`src/rtl/debounce_fsm.sv`:
```
// debounce_fsm: debounces one raw input into db_level plus a one-cycle db_tick on each accepted rise.
// Optional build macro DB_SYNC_EN inserts a 2-FF synchronizer ahead of the sample register (+2 cycles).
module debounce_fsm #(
    parameter int unsigned STABLE_CNT = 2_000_000,
    parameter int unsigned CNT_W      = 21
) (
    input  logic clk,
    input  logic reset,
    input  logic sw,
    output logic db_level,
    output logic db_tick
);

    typedef enum logic [1:0] {
        ZERO  = 2'b00,
        WAIT1 = 2'b01,
        ONE   = 2'b10,
        WAIT0 = 2'b11
    } state_t;

    localparam logic [CNT_W-1:0] LOAD = CNT_W'(STABLE_CNT - 1);

    logic sw_s;
    logic sample_d;

`ifdef DB_SYNC_EN
    logic sync_0;
    logic sync_1;

    // Two flops to settle metastability before the value reaches the sample register.
    always_ff @(posedge clk) begin
        if (reset) begin
            sync_0 <= 1'b0;
            sync_1 <= 1'b0;
        end else begin
            sync_0 <= sw;
            sync_1 <= sync_0;
        end
    end

    assign sample_d = sync_1;
`else
    assign sample_d = sw;
`endif

    // NOTE: clocked state uses non-blocking assignments so every flop samples pre-edge values.
    always_ff @(posedge clk) begin
        if (reset) begin
            sw_s <= 1'b0;
        end else begin
            sw_s <= sample_d;
        end
    end

    state_t           state;
    state_t           state_next;
    logic [CNT_W-1:0] cnt;
    logic [CNT_W-1:0] cnt_next;
    logic             cnt_zero;

    assign cnt_zero = (cnt == '0);

    always_ff @(posedge clk) begin
        if (reset) begin
            state <= ZERO;
            cnt   <= '0;
        end else begin
            state <= state_next;
            cnt   <= cnt_next;
        end
    end

    always_comb begin
        // NOTE: every signal written here gets a default first, so no path can infer a latch.
        state_next = state;
        cnt_next   = cnt;
        db_tick    = 1'b0;
        case (state)
            ZERO: begin
                if (sw_s) begin
                    state_next = WAIT1;
                    cnt_next   = LOAD;
                end
            end
            WAIT1: begin
                if (!sw_s) begin
                    state_next = ZERO;
                end else if (cnt_zero) begin
                    state_next = ONE;
                    db_tick    = 1'b1;
                end else begin
                    cnt_next = cnt - CNT_W'(1);
                end
            end
            ONE: begin
                if (!sw_s) begin
                    state_next = WAIT0;
                    cnt_next   = LOAD;
                end
            end
            WAIT0: begin
                if (sw_s) begin
                    state_next = ONE;
                end else if (cnt_zero) begin
                    state_next = ZERO;
                end else begin
                    cnt_next = cnt - CNT_W'(1);
                end
            end
            default: begin
                state_next = ZERO;
            end
        endcase
    end

    // Level decodes straight from the state register, so it cannot glitch.
    assign db_level = (state == ONE) || (state == WAIT0);

endmodule

```
`config.mk`:
```
export PLATFORM = asap7
export DESIGN_NAME = debounce_fsm
export DESIGN_NICKNAME = d
export VERILOG_FILES = /design/src/rtl/debounce_fsm.sv
export SDC_FILE = /design/constraint.sdc
export NUM_CORES = 1
export LEC_CHECK = 0
export BUFFER_PORTS_ARGS = -buffer_cell BUFx2_ASAP7_75t_R
export CAP_MARGIN = 20
export CORE_AREA = 2 2 8.3 8.5
export CORNER = TC
export DETAILED_ROUTE_END_ITERATION = 8
export DIE_AREA = 0 0 10.3 10.5
export GPL_ROUTABILITY_DRIVEN = 0
export PLACE_DENSITY = 0.81
export SLEW_MARGIN = 20
export SYNTH_ARGS = -nofsm -noshare
export SYNTH_HDL_FRONTEND = slang
export SYNTH_SLANG_ARGS = --single-unit
```
`constraint.sdc`:
```
# times in ps, capacitances in fF
create_clock -name clk -period 370 [get_ports clk]
set_clock_uncertainty 5 [all_clocks]
set_input_delay 74 -clock clk [delete_from_list [all_inputs] [get_ports clk]]
set_output_delay 74 -clock clk [all_outputs]
set_load 2 [all_outputs]
```
`asap7_excerpts/config.mk`:
```
# From asap7/config.mk (excerpt)
# A value set with ?= is a default, which the design's own settings replace.
export DONT_USE_CELLS          = *x1p*_ASAP7* *xp*_ASAP7*
export DONT_USE_CELLS          += SDF* ICG*
export MIN_ROUTING_LAYER       ?= M2
export MIN_CLK_ROUTING_LAYER   ?= M4
export MAX_ROUTING_LAYER       ?= M7
```
`asap7_excerpts/tech.lef`:
```
# From asap7/lef/asap7_tech_1x_201209.lef (excerpt)
LAYER M1
  TYPE ROUTING ;
  DIRECTION VERTICAL ;
  PITCH 0.036 ;
  WIDTH 0.018 ;
END M1
LAYER M2
  TYPE ROUTING ;
  DIRECTION HORIZONTAL ;
  WIDTH 0.018 ;
  PITCH 0.045 0.036 ;
END M2
LAYER M3
  TYPE ROUTING ;
  DIRECTION VERTICAL ;
  PITCH 0.036 ;
  WIDTH 0.018 ;
END M3
LAYER M4
  TYPE ROUTING ;
  DIRECTION HORIZONTAL ;
  PITCH 0.048 ;
  WIDTH 0.024 ;
END M4
LAYER M5
  TYPE ROUTING ;
  DIRECTION VERTICAL ;
  PITCH 0.048 ;
  WIDTH 0.024 ;
END M5
LAYER M6
  TYPE ROUTING ;
  DIRECTION HORIZONTAL ;
  PITCH 0.064 ;
  WIDTH 0.032 ;
END M6
LAYER M7
  TYPE ROUTING ;
  DIRECTION VERTICAL ;
  PITCH 0.064 ;
  WIDTH 0.032 ;
  TYPE ROUTING ;
  DIRECTION VERTICAL ;
END M7
# From asap7/lef/asap7sc7p5t_28_R_1x_220121a.lef (excerpt)
SITE asap7sc7p5t
  CLASS CORE ;
  SIZE 0.054 BY 0.270 ;
END asap7sc7p5t
```
`asap7_excerpts/setRC.tcl`:
```
# From asap7/setRC.tcl (excerpt)
# Resistance in kohm and capacitance in fF, per um of wire. Final timing uses extracted values instead.
set_layer_rc -layer M2 -resistance 4.62311E-02 -capacitance 1.84542E-01
set_layer_rc -layer M3 -resistance 3.63251E-02 -capacitance 1.53955E-01
set_layer_rc -layer M4 -resistance 2.03083E-02 -capacitance 1.89434E-01
set_layer_rc -layer M5 -resistance 1.93005E-02 -capacitance 1.71593E-01
set_layer_rc -layer M6 -resistance 1.18619E-02 -capacitance 1.76146E-01
set_layer_rc -layer M7 -resistance 1.25311E-02 -capacitance 1.47030E-01
set_wire_rc -signal -resistance 3.23151E-02 -capacitance 1.73323E-01
set_wire_rc -clock -resistance 5.13971E-02 -capacitance 1.44549E-01
```
`asap7_excerpts/cells.lib`:
```
/* Excerpt of the cell library that the flow read, with its values unchanged. Cells: for some kinds
   of gate, the type with the most instances after synthesis (run 1). Some cells of the worst setup
   path after layout (run 1) are included. Some of that path's arcs have their delay table, with
   only the index points near the path's slews and loads. The other tables are samples, cut to their
   first index points. All files have the units and conditions of the first. Other cells, attributes
   and tables are omitted. */
/* asap7/lib/NLDM/asap7sc7p5t_INVBUF_RVT_TT_nldm_220122.lib.gz */
library (asap7sc7p5t_INVBUF_RVT_TT_nldm_211120) {
  delay_model : table_lookup;
  capacitive_load_unit (1,ff);
  leakage_power_unit : "1pW";
  time_unit : "1ps";
  voltage_unit : "1V";
  input_threshold_pct_fall : 50;
  input_threshold_pct_rise : 50;
  nom_temperature : 25;
  nom_voltage : 0.7;
  output_threshold_pct_fall : 50;
  output_threshold_pct_rise : 50;
  slew_lower_threshold_pct_fall : 10;
  slew_lower_threshold_pct_rise : 10;
  slew_upper_threshold_pct_fall : 90;
  slew_upper_threshold_pct_rise : 90;
  operating_conditions (PVT_0P7V_25C) {
    process : 1;
    temperature : 25;
    voltage : 0.7;
  }
  lu_table_template (delay_template_7x7_x1) {
    variable_1 : input_net_transition;
    variable_2 : total_output_net_capacitance;
  }
  cell (BUFx2_ASAP7_75t_R) {
    area : 0.0729;
    pin (Y) {
      direction : output;
      function : "A";
      max_capacitance : 92.16;
      timing () {
        related_pin : "A";
        timing_sense : positive_unate;
        timing_type : combinational;
        cell_rise (delay_template_7x7_x1) {
          index_1 ("10, 20");
          index_2 ("1.44, 2.88");
          values ( \
            "18.9382, 22.2233", \
            "22.2077, 25.515" \
          );
        }
      }
    }
    pin (A) {
      direction : input;
      capacitance : 0.534279;
    }
  }
  cell (INVx1_ASAP7_75t_R) {
    area : 0.04374;
    leakage_power () {
      value : 51.1588;
    }
    pin (Y) {
      direction : output;
      function : "!A";
      max_capacitance : 46.08;
    }
    pin (A) {
      direction : input;
      capacitance : 0.619928;
    }
  }
}
/* asap7/lib/NLDM/asap7sc7p5t_SEQ_RVT_TT_nldm_220123.lib */
library (asap7sc7p5t_SEQ_RVT_TT_nldm_220123) {
  lu_table_template (delay_template_7x7) {
    variable_1 : input_net_transition;
    variable_2 : total_output_net_capacitance;
  }
  power_lut_template (passive_power_template_7x1) {
    variable_1 : input_transition_time;
  }
  cell (DFFHQNx1_ASAP7_75t_R) {
    area : 0.2916;
    leakage_power () {
      value : 229.737;
    }
    pin (QN) {
      direction : output;
      function : "IQN";
      max_capacitance : 46.08;
      timing () {
        related_pin : "CLK";
        timing_sense : non_unate;
        timing_type : rising_edge;
        cell_rise (delay_template_7x7) {
          index_1 ("40, 80, 160");
          index_2 ("1.44, 2.88, 5.76, 11.52");
          values ( \
            "62.1524, 70.0953, 83.3979, 107.046", \
            "69.5804, 77.5282, 90.8352, 114.478", \
            "79.7006, 87.6505, 100.964, 124.6" \
          );
        }
      }
    }
    pin (CLK) {
      direction : input;
      capacitance : 0.474736;
      internal_power () {
        when : "(!D * !QN)";
        fall_power (passive_power_template_7x1) {
          index_1 ("5, 10");
          values ( \
            "0.573837, 0.570405" \
          );
        }
      }
    }
    pin (D) {
      direction : input;
      capacitance : 0.558822;
    }
    ff (IQN,IQNN) {
      clocked_on : "CLK";
      next_state : "!D";
    }
  }
}
/* asap7/lib/NLDM/asap7sc7p5t_SIMPLE_RVT_TT_nldm_211120.lib.gz */
library (asap7sc7p5t_SIMPLE_RVT_TT_nldm_211120) {
  lu_table_template (delay_template_7x7_x1) {
    variable_1 : input_net_transition;
    variable_2 : total_output_net_capacitance;
  }
  power_lut_template (power_template_7x7_x1) {
    variable_1 : input_transition_time;
    variable_2 : total_output_net_capacitance;
  }
  cell (AND2x2_ASAP7_75t_R) {
    area : 0.08748;
    leakage_power () {
      value : 149.786;
    }
    pin (Y) {
      direction : output;
      function : "(A * B)";
      max_capacitance : 92.16;
      timing () {
        related_pin : "B";
        timing_sense : positive_unate;
        timing_type : combinational;
        cell_rise (delay_template_7x7_x1) {
          index_1 ("10, 20, 40, 80");
          index_2 ("2.88, 5.76, 11.52");
          values ( \
            "24.6474, 30.9179, 42.684", \
            "27.6689, 33.958, 45.7099", \
            "32.8519, 39.2134, 50.9233", \
            "39.6315, 46.0417, 57.8838" \
          );
        }
      }
      internal_power () {
        related_pin : "B";
        rise_power (power_template_7x7_x1) {
          index_1 ("5, 10");
          index_2 ("1.44, 2.88");
          values ( \
            "0.175097, 0.183024", \
            "0.171715, 0.179555" \
          );
        }
      }
    }
    pin (A) {
      direction : input;
      capacitance : 0.483326;
    }
    pin (B) {
      direction : input;
      capacitance : 0.526322;
    }
  }
  cell (AND4x2_ASAP7_75t_R) {
    area : 0.11664;
    pin (Y) {
      direction : output;
      function : "(A * B * C * D)";
      max_capacitance : 92.16;
      timing () {
        related_pin : "A";
        timing_sense : positive_unate;
        timing_type : combinational;
        cell_rise (delay_template_7x7_x1) {
          index_1 ("20, 40, 80, 160");
          index_2 ("1.44, 2.88, 5.76");
          values ( \
            "36.3414, 41.0881, 48.7521", \
            "42.2259, 46.9299, 54.574", \
            "51.1728, 55.9796, 63.7898", \
            "64.2386, 69.2081, 76.9927" \
          );
        }
      }
    }
    pin (A) {
      direction : input;
      capacitance : 0.594102;
    }
    pin (B) {
      direction : input;
      capacitance : 0.551155;
    }
    pin (C) {
      direction : input;
      capacitance : 0.548683;
    }
    pin (D) {
      direction : input;
      capacitance : 0.565816;
    }
  }
  cell (AND5x1_ASAP7_75t_R) {
    area : 0.11664;
    pin (Y) {
      direction : output;
      function : "(A * B * C * D * E)";
      max_capacitance : 368.64;
      timing () {
        related_pin : "D";
        timing_sense : positive_unate;
        timing_type : combinational;
        cell_rise (delay_template_7x7_x1) {
          index_1 ("20, 40, 80");
          index_2 ("5.76, 11.52");
          values ( \
            "63.0427, 86.5839", \
            "66.12, 89.6583", \
            "71.088, 94.7693" \
          );
        }
      }
    }
    pin (A) {
      direction : input;
      capacitance : 0.515454;
    }
    pin (B) {
      direction : input;
      capacitance : 0.467662;
    }
    pin (C) {
      direction : input;
      capacitance : 0.466734;
    }
    pin (D) {
      direction : input;
      capacitance : 0.468173;
    }
    pin (E) {
      direction : input;
      capacitance : 0.505024;
    }
  }
  cell (NAND2x1_ASAP7_75t_R) {
    area : 0.08748;
    leakage_power () {
      value : 91.2355;
    }
    pin (Y) {
      direction : output;
      function : "(!A) + (!B)";
      max_capacitance : 46.08;
    }
    pin (A) {
      direction : input;
      capacitance : 0.990183;
    }
    pin (B) {
      direction : input;
      capacitance : 0.990331;
    }
  }
}
```
The excerpt's cells in the synthesized netlist (run 1) --
Cells by type:
- DFFHQNx1 | number 24, total area 6.998 sq um
- INVx1 | number 23, total area 1.006 sq um
- AND2x2 | number 13, total area 1.137 sq um
- NAND2x1 | number 13, total area 1.137 sq um
- AND4x2 | number 3, total area 0.350 sq um
- AND5x1 | number 3, total area 0.350 sq um
- BUFx2 | number 2, total area 0.146 sq um
- other types (25) | number 77, total area 10.002 sq um
- total | number 158, total area 21.126 sq um

Slew, load and delay along the final worst setup path (run 1) --
With extracted wires. A load is pins plus wire; the timer also models wire resistance, so a delay can differ from the table's value at that load.
Start of the path: path kind register to output, launch clock arrival 50.3 ps
Arcs:
- DFFHQNx1 | timing arc CLK to QN, edge in and out rise to rise, input wire delay 0.0 ps, input slew 43.3 ps, load 5.45 fF, arc delay 82.2 ps, arrival at the output 132.5 ps
- AND4x2 | timing arc A to Y, edge in and out rise to rise, input wire delay 0.9 ps, input slew 60.3 ps, load 2.55 fF, arc delay 50.3 ps, arrival at the output 183.7 ps
- AND2x2 | timing arc B to Y, edge in and out rise to rise, input wire delay 0.4 ps, input slew 22.8 ps, load 3.48 fF, arc delay 29.6 ps, arrival at the output 213.6 ps
- AND5x1 | timing arc D to Y, edge in and out rise to rise, input wire delay 0.2 ps, input slew 20.9 ps, load 0.60 fF, arc delay 42.1 ps, arrival at the output 255.9 ps
- BUFx2 | timing arc A to Y, edge in and out rise to rise, input wire delay 0.0 ps, input slew 16.0 ps, load 2.35 fF, arc delay 22.8 ps, arrival at the output 278.7 ps
At the end point: arrival time 279.1 ps, data required time 291.0 ps, slack 11.9 ps

==> flow_summary.ini, run 1 <==
[run_status]
status = finished, final reports clean

[clock_tree]
numCtsBuffers = 3
cts_tree = done
cts-hold-fix-buffers = 0
htreeDepth = 1
clk_latency_ps = 50
cts_resized = 0
clkTransAtPathRegs_ps = 43
cts.sinks = 24
ctsLongestPathBuffers = 2
root_buffer = BUFx2

[logic_synthesis]
async_reset_ff_share_pct = 0
synth-seq-cells = 24
synth_area_per_cell_um2 = 0.1337
syn_inst = 158
syn_area_um2 = 21.13
seq_area_frac_synth_pct = 33.13
synth-main-ff-cell = DFFHQNx1
synth_nets = 161
ys_types = 32
ys.warnings.count = 1

[detailed_routing]
wl_m4_um = 29
wl_m2_um = 146
wire_per_inst_um = 1.696
vias = 1459
drt_wl_total_um = 368
routed.top_layer = M5
wl_m3_um = 187
viasPerCell = 6.724
dr.first_iter.drc_count = 35
drt_pass1_iterations = 2
antenna_left = 0
drc = 0

[critical_path]
endpoint = db_tick
worst-setup-path-type = flop to output pin
startpoint = cnt[2]
cp_data_required_time_ps = 291
start_kind = flop
rrSetupSlack_ps = 62
critPathMaxFanout = 6
reg2regPathDepth = 5
cp-end-kind = output pin
timing.rr.start = cnt[0]
arrival_ps = 279
r2r_end = cnt[15]

[global_routing]
grt_usage_pct = 4.117
grt-ovfl-total = 0
grt_max_degree = 15
grt_pass1_vias = 1346
grt_pass1_wl_um = 601

[final_layout]
nets = 175
layout_common_cells = DFFHQNx1, INVx1, AND2x2, NAND2x1, OA21x2
drive_gt1_share_pct = 42.11
antenna-diode-count = 0
fill_cells = 177
syn_to_final_growth_pct = 10.49
final_util_pct = 60.53
final_common_cell = DFFHQNx1

[timing]
hold_slack_ps = 30.16
relSlewSlack_pct = 79.46
hold_viol = 0
setup_tns_ps = 0
drv_slew = 0
post-route-period-util_pct = 96.80
setup_violations = 0
period_minus_slack_ps = 358.1
fmax_ghz = 2.792
rsz0062_at_grt = no
worst_pin_slew_ps = 65.73

[worst_hold_path]
hold_start = sw
hold_path_class = input pin to flop

[floorplanning]
ios = 5
die_w_um = 10.30
initial_core_util_pct = 54.78
core_area_um2 = 38.56
dieHeight_um = 10.50
fp.dieArea_um2 = 108.2
rows = 23

[placed_design]
port_buffers = 4
hpwl_um = 264.6

[power_and_ir_drop]
total_power_mw = 0.1879
p_per_area_nw_per_um2 = 8049
p_leak_nw = 19.83
ir_worst_vdd_mv = 2.463

[run]
timing.max_cap.violations = 0
==> kinds of logic (layout without fill, tap and decap cells) <==
kind of cell	Yosys count	in the layout	share of synthesized area [%]
simple gates	70	70	36.02
buf+inv	28	41	7.522
compound gates	27	27	16.43
flops	24	24	33.13
xor+xnor	9	9	6.901
==> state kept, by name (all words and copies together), names as in the netlist <==
register / count
cnt: 21
state: 2
sw_s: 1
==> worst max-delay path, cell delays in order, from the launching register on <==
cell	delay, ps
DFFHQNx1	82
AND4x2	50
AND2x2	30
AND5x1	42
BUFx2	23
==> repair_timing <==
item	CTS	global route
setup endpoints to repair	1	1
pin swaps	0	1
setup buffers	5	3
hold endpoints to repair	0	0
==> area by class of cell <==
type | instances | area [um^2] | area share (%)
multi-input combinational | 106 | 12.54 | 53.72
sequential | 24 | 6.998 | 29.98
tap | 46 | 1.341 | 5.746
timing repair buffer | 14 | 1.166 | 4.997
inverter | 23 | 1.006 | 4.310
clock buffer | 3 | 0.2187 | 0.9369
clock inverter | 1 | 0.07290 | 0.3123
==> Yosys cell counts (4+ instances only) <==
cell type,n,share of area (%)
NOR2x1,6,2.5
OR4x2,6,3.3
XNOR2x2,6,4.6
AND3x1,7,2.9
DFFHQNx1,24,33
INVx1,23,4.8
OA21x2,11,5.3
NAND2x1,13,5.4
OA211x2,4,2.2
AND2x2,13,5.4
NOR3x1,4,3.0
==> metal layers <==
metal	up-vias	global-route usage [%]
M7	-	0
M6	0	0
M5	0	0.9174
M4	10	1.276
M3	79	8.729
M2	794	8.851
M1	576	-
==> through the flow <==
stage	instance area [um^2]	worst slack (ps)	std cells
6_report	23.34	11.85	217
3_5_place_dp	22.35	46.71	205
4_1_cts	23.08	1.218	214
3_3_place_gp	22.35	50.50	205
2_1_floorplan	21.13	70.35	158
5_1_grt	23.34	4.379	217
==> where the power goes <==
part / total (mW) / switching (mW) / leakage, nW / internal, mW
Clock: 0.0338 / 0.0242 / 0.281 / 0.00962
Sequential: 0.0934 / 0.00798 / 5.37 / 0.0854
Combinational: 0.0607 / 0.0314 / 14.2 / 0.0293
==> worst min-delay path by stage <==
stage                     endpoint  slack (ps)  cells past startpoint
after floorplan           state[1]          68                      1
after global placement      cnt[1]          70                      2
after detailed placement  state[1]          72                      1
after CTS                     sw_s          30                      2
after global routing          sw_s          28                      2
final                         sw_s          30                      2
Note: power is estimated with default switching activity, not from simulation.
==> run 2, diff against run 1 <==
--- a/config.mk
+++ b/config.mk
@@ -7,12 +7,12 @@
 export LEC_CHECK = 0
 export BUFFER_PORTS_ARGS = -buffer_cell BUFx2_ASAP7_75t_R
 export CAP_MARGIN = 20
-export CORE_AREA = 2 2 8.3 8.5
+export CORE_AREA = 2 2 6.5 11.1
 export CORNER = TC
 export DETAILED_ROUTE_END_ITERATION = 8
-export DIE_AREA = 0 0 10.3 10.5
+export DIE_AREA = 0 0 8.5 13.1
 export GPL_ROUTABILITY_DRIVEN = 0
-export PLACE_DENSITY = 0.81
+export PLACE_DENSITY = 0.8
 export SLEW_MARGIN = 20
 export SYNTH_ARGS = -nofsm -noshare
 export SYNTH_HDL_FRONTEND = slang
==> run 2 against run 1 <==
  * Via count is 0.21% higher
  * Setup slack better by 2.0 ps
  * Final area is 2.9% higher
  * Largest power group unchanged
  * Power is 0.32% higher
  * Non-clock buffer count is 1 higher
  * Hold slack worse by 1.4 ps
  * Routed wire length is 1.1% lower
  * Sequential power hardly changed
  * Critical endpoint unchanged
  * Maximum frequency is 0.55% higher
==> flow_summary.ini, run 2 (synthesis results as in run 1) <==
[global_routing]
grt_pass1_vias = 1285
grt-ovfl-total = 0
grt_usage_pct = 4.133
grt_max_degree = 15
grt_pass1_wl_um = 595

[timing]
hold_slack_ps = 28.80
setup_tns_ps = 0
relSlewSlack_pct = 78.10
fmax_ghz = 2.808
worst_pin_slew_ps = 70.07
post-route-period-util_pct = 96.27
drv_slew = 0
period_minus_slack_ps = 356.2
hold_viol = 0
setup_violations = 0
rsz0062_at_grt = no

[detailed_routing]
wl_m3_um = 191
routed.top_layer = M5
drt_wl_total_um = 364
drt_pass1_iterations = 3
vias = 1462
antenna_left = 0
drc = 0
wl_m4_um = 36
viasPerCell = 6.143
wire_per_inst_um = 1.529
wl_m2_um = 130
dr.first_iter.drc_count = 21

[floorplanning]
fp.dieArea_um2 = 111.4
ios = 5
die_w_um = 8.500
initial_core_util_pct = 53.55
dieHeight_um = 13.10
rows = 33
core_area_um2 = 39.45

[critical_path]
cp-end-kind = output pin
critPathMaxFanout = 6
worst-setup-path-type = flop to output pin
arrival_ps = 277
cp_data_required_time_ps = 291
rrSetupSlack_ps = 65
start_kind = flop

[clock_tree]
cts_tree = done
cts-hold-fix-buffers = 0
numCtsBuffers = 3
clkTransAtPathRegs_ps = 45
root_buffer = BUFx2
cts.sinks = 24
ctsLongestPathBuffers = 2
htreeDepth = 1
clk_latency_ps = 51

[final_layout]
regMostFlops = cnt
syn_to_final_growth_pct = 13.67
drive_gt1_share_pct = 42.44
antenna-diode-count = 0
final_common_cell = DFFHQNx1
largest_register_ffs = 21
reg_top3 = cnt: 21 flops, state: 2 flops, sw_s: 1 flops
nets = 176
layout_common_cells = DFFHQNx1, INVx1, AND2x2, NAND2x1

[power_and_ir_drop]
p_int_mw = 0.1244
p_leak_nw = 20.01
p_seq_share_pct = 49.5
switching_share_pct = 33.97
ir_worst_vdd_mv = 2.812
comb_power_share_pct = 32.2
clkPwrFrac_pct = 18.3
switchingPower_mw = 0.06403
p_per_area_nw_per_um2 = 7850

[run]
timing.max_cap.violations = 0

[worst_hold_path]
hold_path_class = input pin to flop

[placed_design]
port_buffers = 4
hpwl_um = 257.6

[run_status]
status = finished, final reports clean
[run 2: cell types whose count changed in the layout (fill, tap and decap cells not counted), sizes merged]
cell and change:
BUF +1
[run 2: area by class of cell]
class / instances / area (um^2)
clock buffer: 3 / 0.2187
clock inverter: 1 / 0.07290
fill: 200 / 15.44
inverter: 23 / 1.006
multi-input combinational: 106 / 12.54
sequential: 24 / 6.998
tap: 66 / 1.925
timing repair buffer: 15 / 1.254
[run 2: worst paths after layout]
path / startpoint / to / cells after the start
min reg2reg: sw_s / state[1] / 1
max reg2reg: cnt[0] / cnt[17] / 5
min: sw / sw_s / 2
max: cnt[8] / db_tick / 4
[run 2: worst max-delay path, stage by stage, from the launching register on]
cell	delay, ps
DFFHQNx1	71
AND3x1	53
AND2x2	35
AND5x1	43
BUFx2	23
[run 2: metrics by stage]
stage               power, mW  setup slack (ps)  instances  util [%]  area, um^2
detailed placement     0.1538             47.73        225     58.13       22.93
global placement       0.1531             50.47        225     58.13       22.93
CTS                    0.1869             1.133        234     59.98       23.66
finish                 0.1885             13.82        238     60.86       24.01
global route           0.1936             5.156        238     60.86       24.01
floorplan              0.1492             70.35        158         -       21.13
[run 2: power by group through the flow]
stage / registers, mW / logic [mW] / clock network [mW]
final: 0.0932 / 0.0607 / 0.0345
after global routing: 0.0939 / 0.0633 / 0.0364
after CTS: 0.0932 / 0.0595 / 0.0343
after detailed placement: 0.0977 / 0.0562 / 0
after global placement: 0.0974 / 0.0557 / 0
after floorplan: 0.0963 / 0.0530 / 0
[run 2: per-layer routing]
metal  vias up  global-route usage [%]
M4           5                   1.292
M1         579                       -
M5           0                   1.220
M6           0                       0
M3          86                   8.563
M2         792                   8.890
M7           -                       0
[run 2: timing repair]
action | CTS | global route
pin swaps | 0 | 1
setup endpoints to repair | 1 | 1
setup buffers | 5 | 4
resized for setup | 0 | 0
gates cloned | 0 | 0
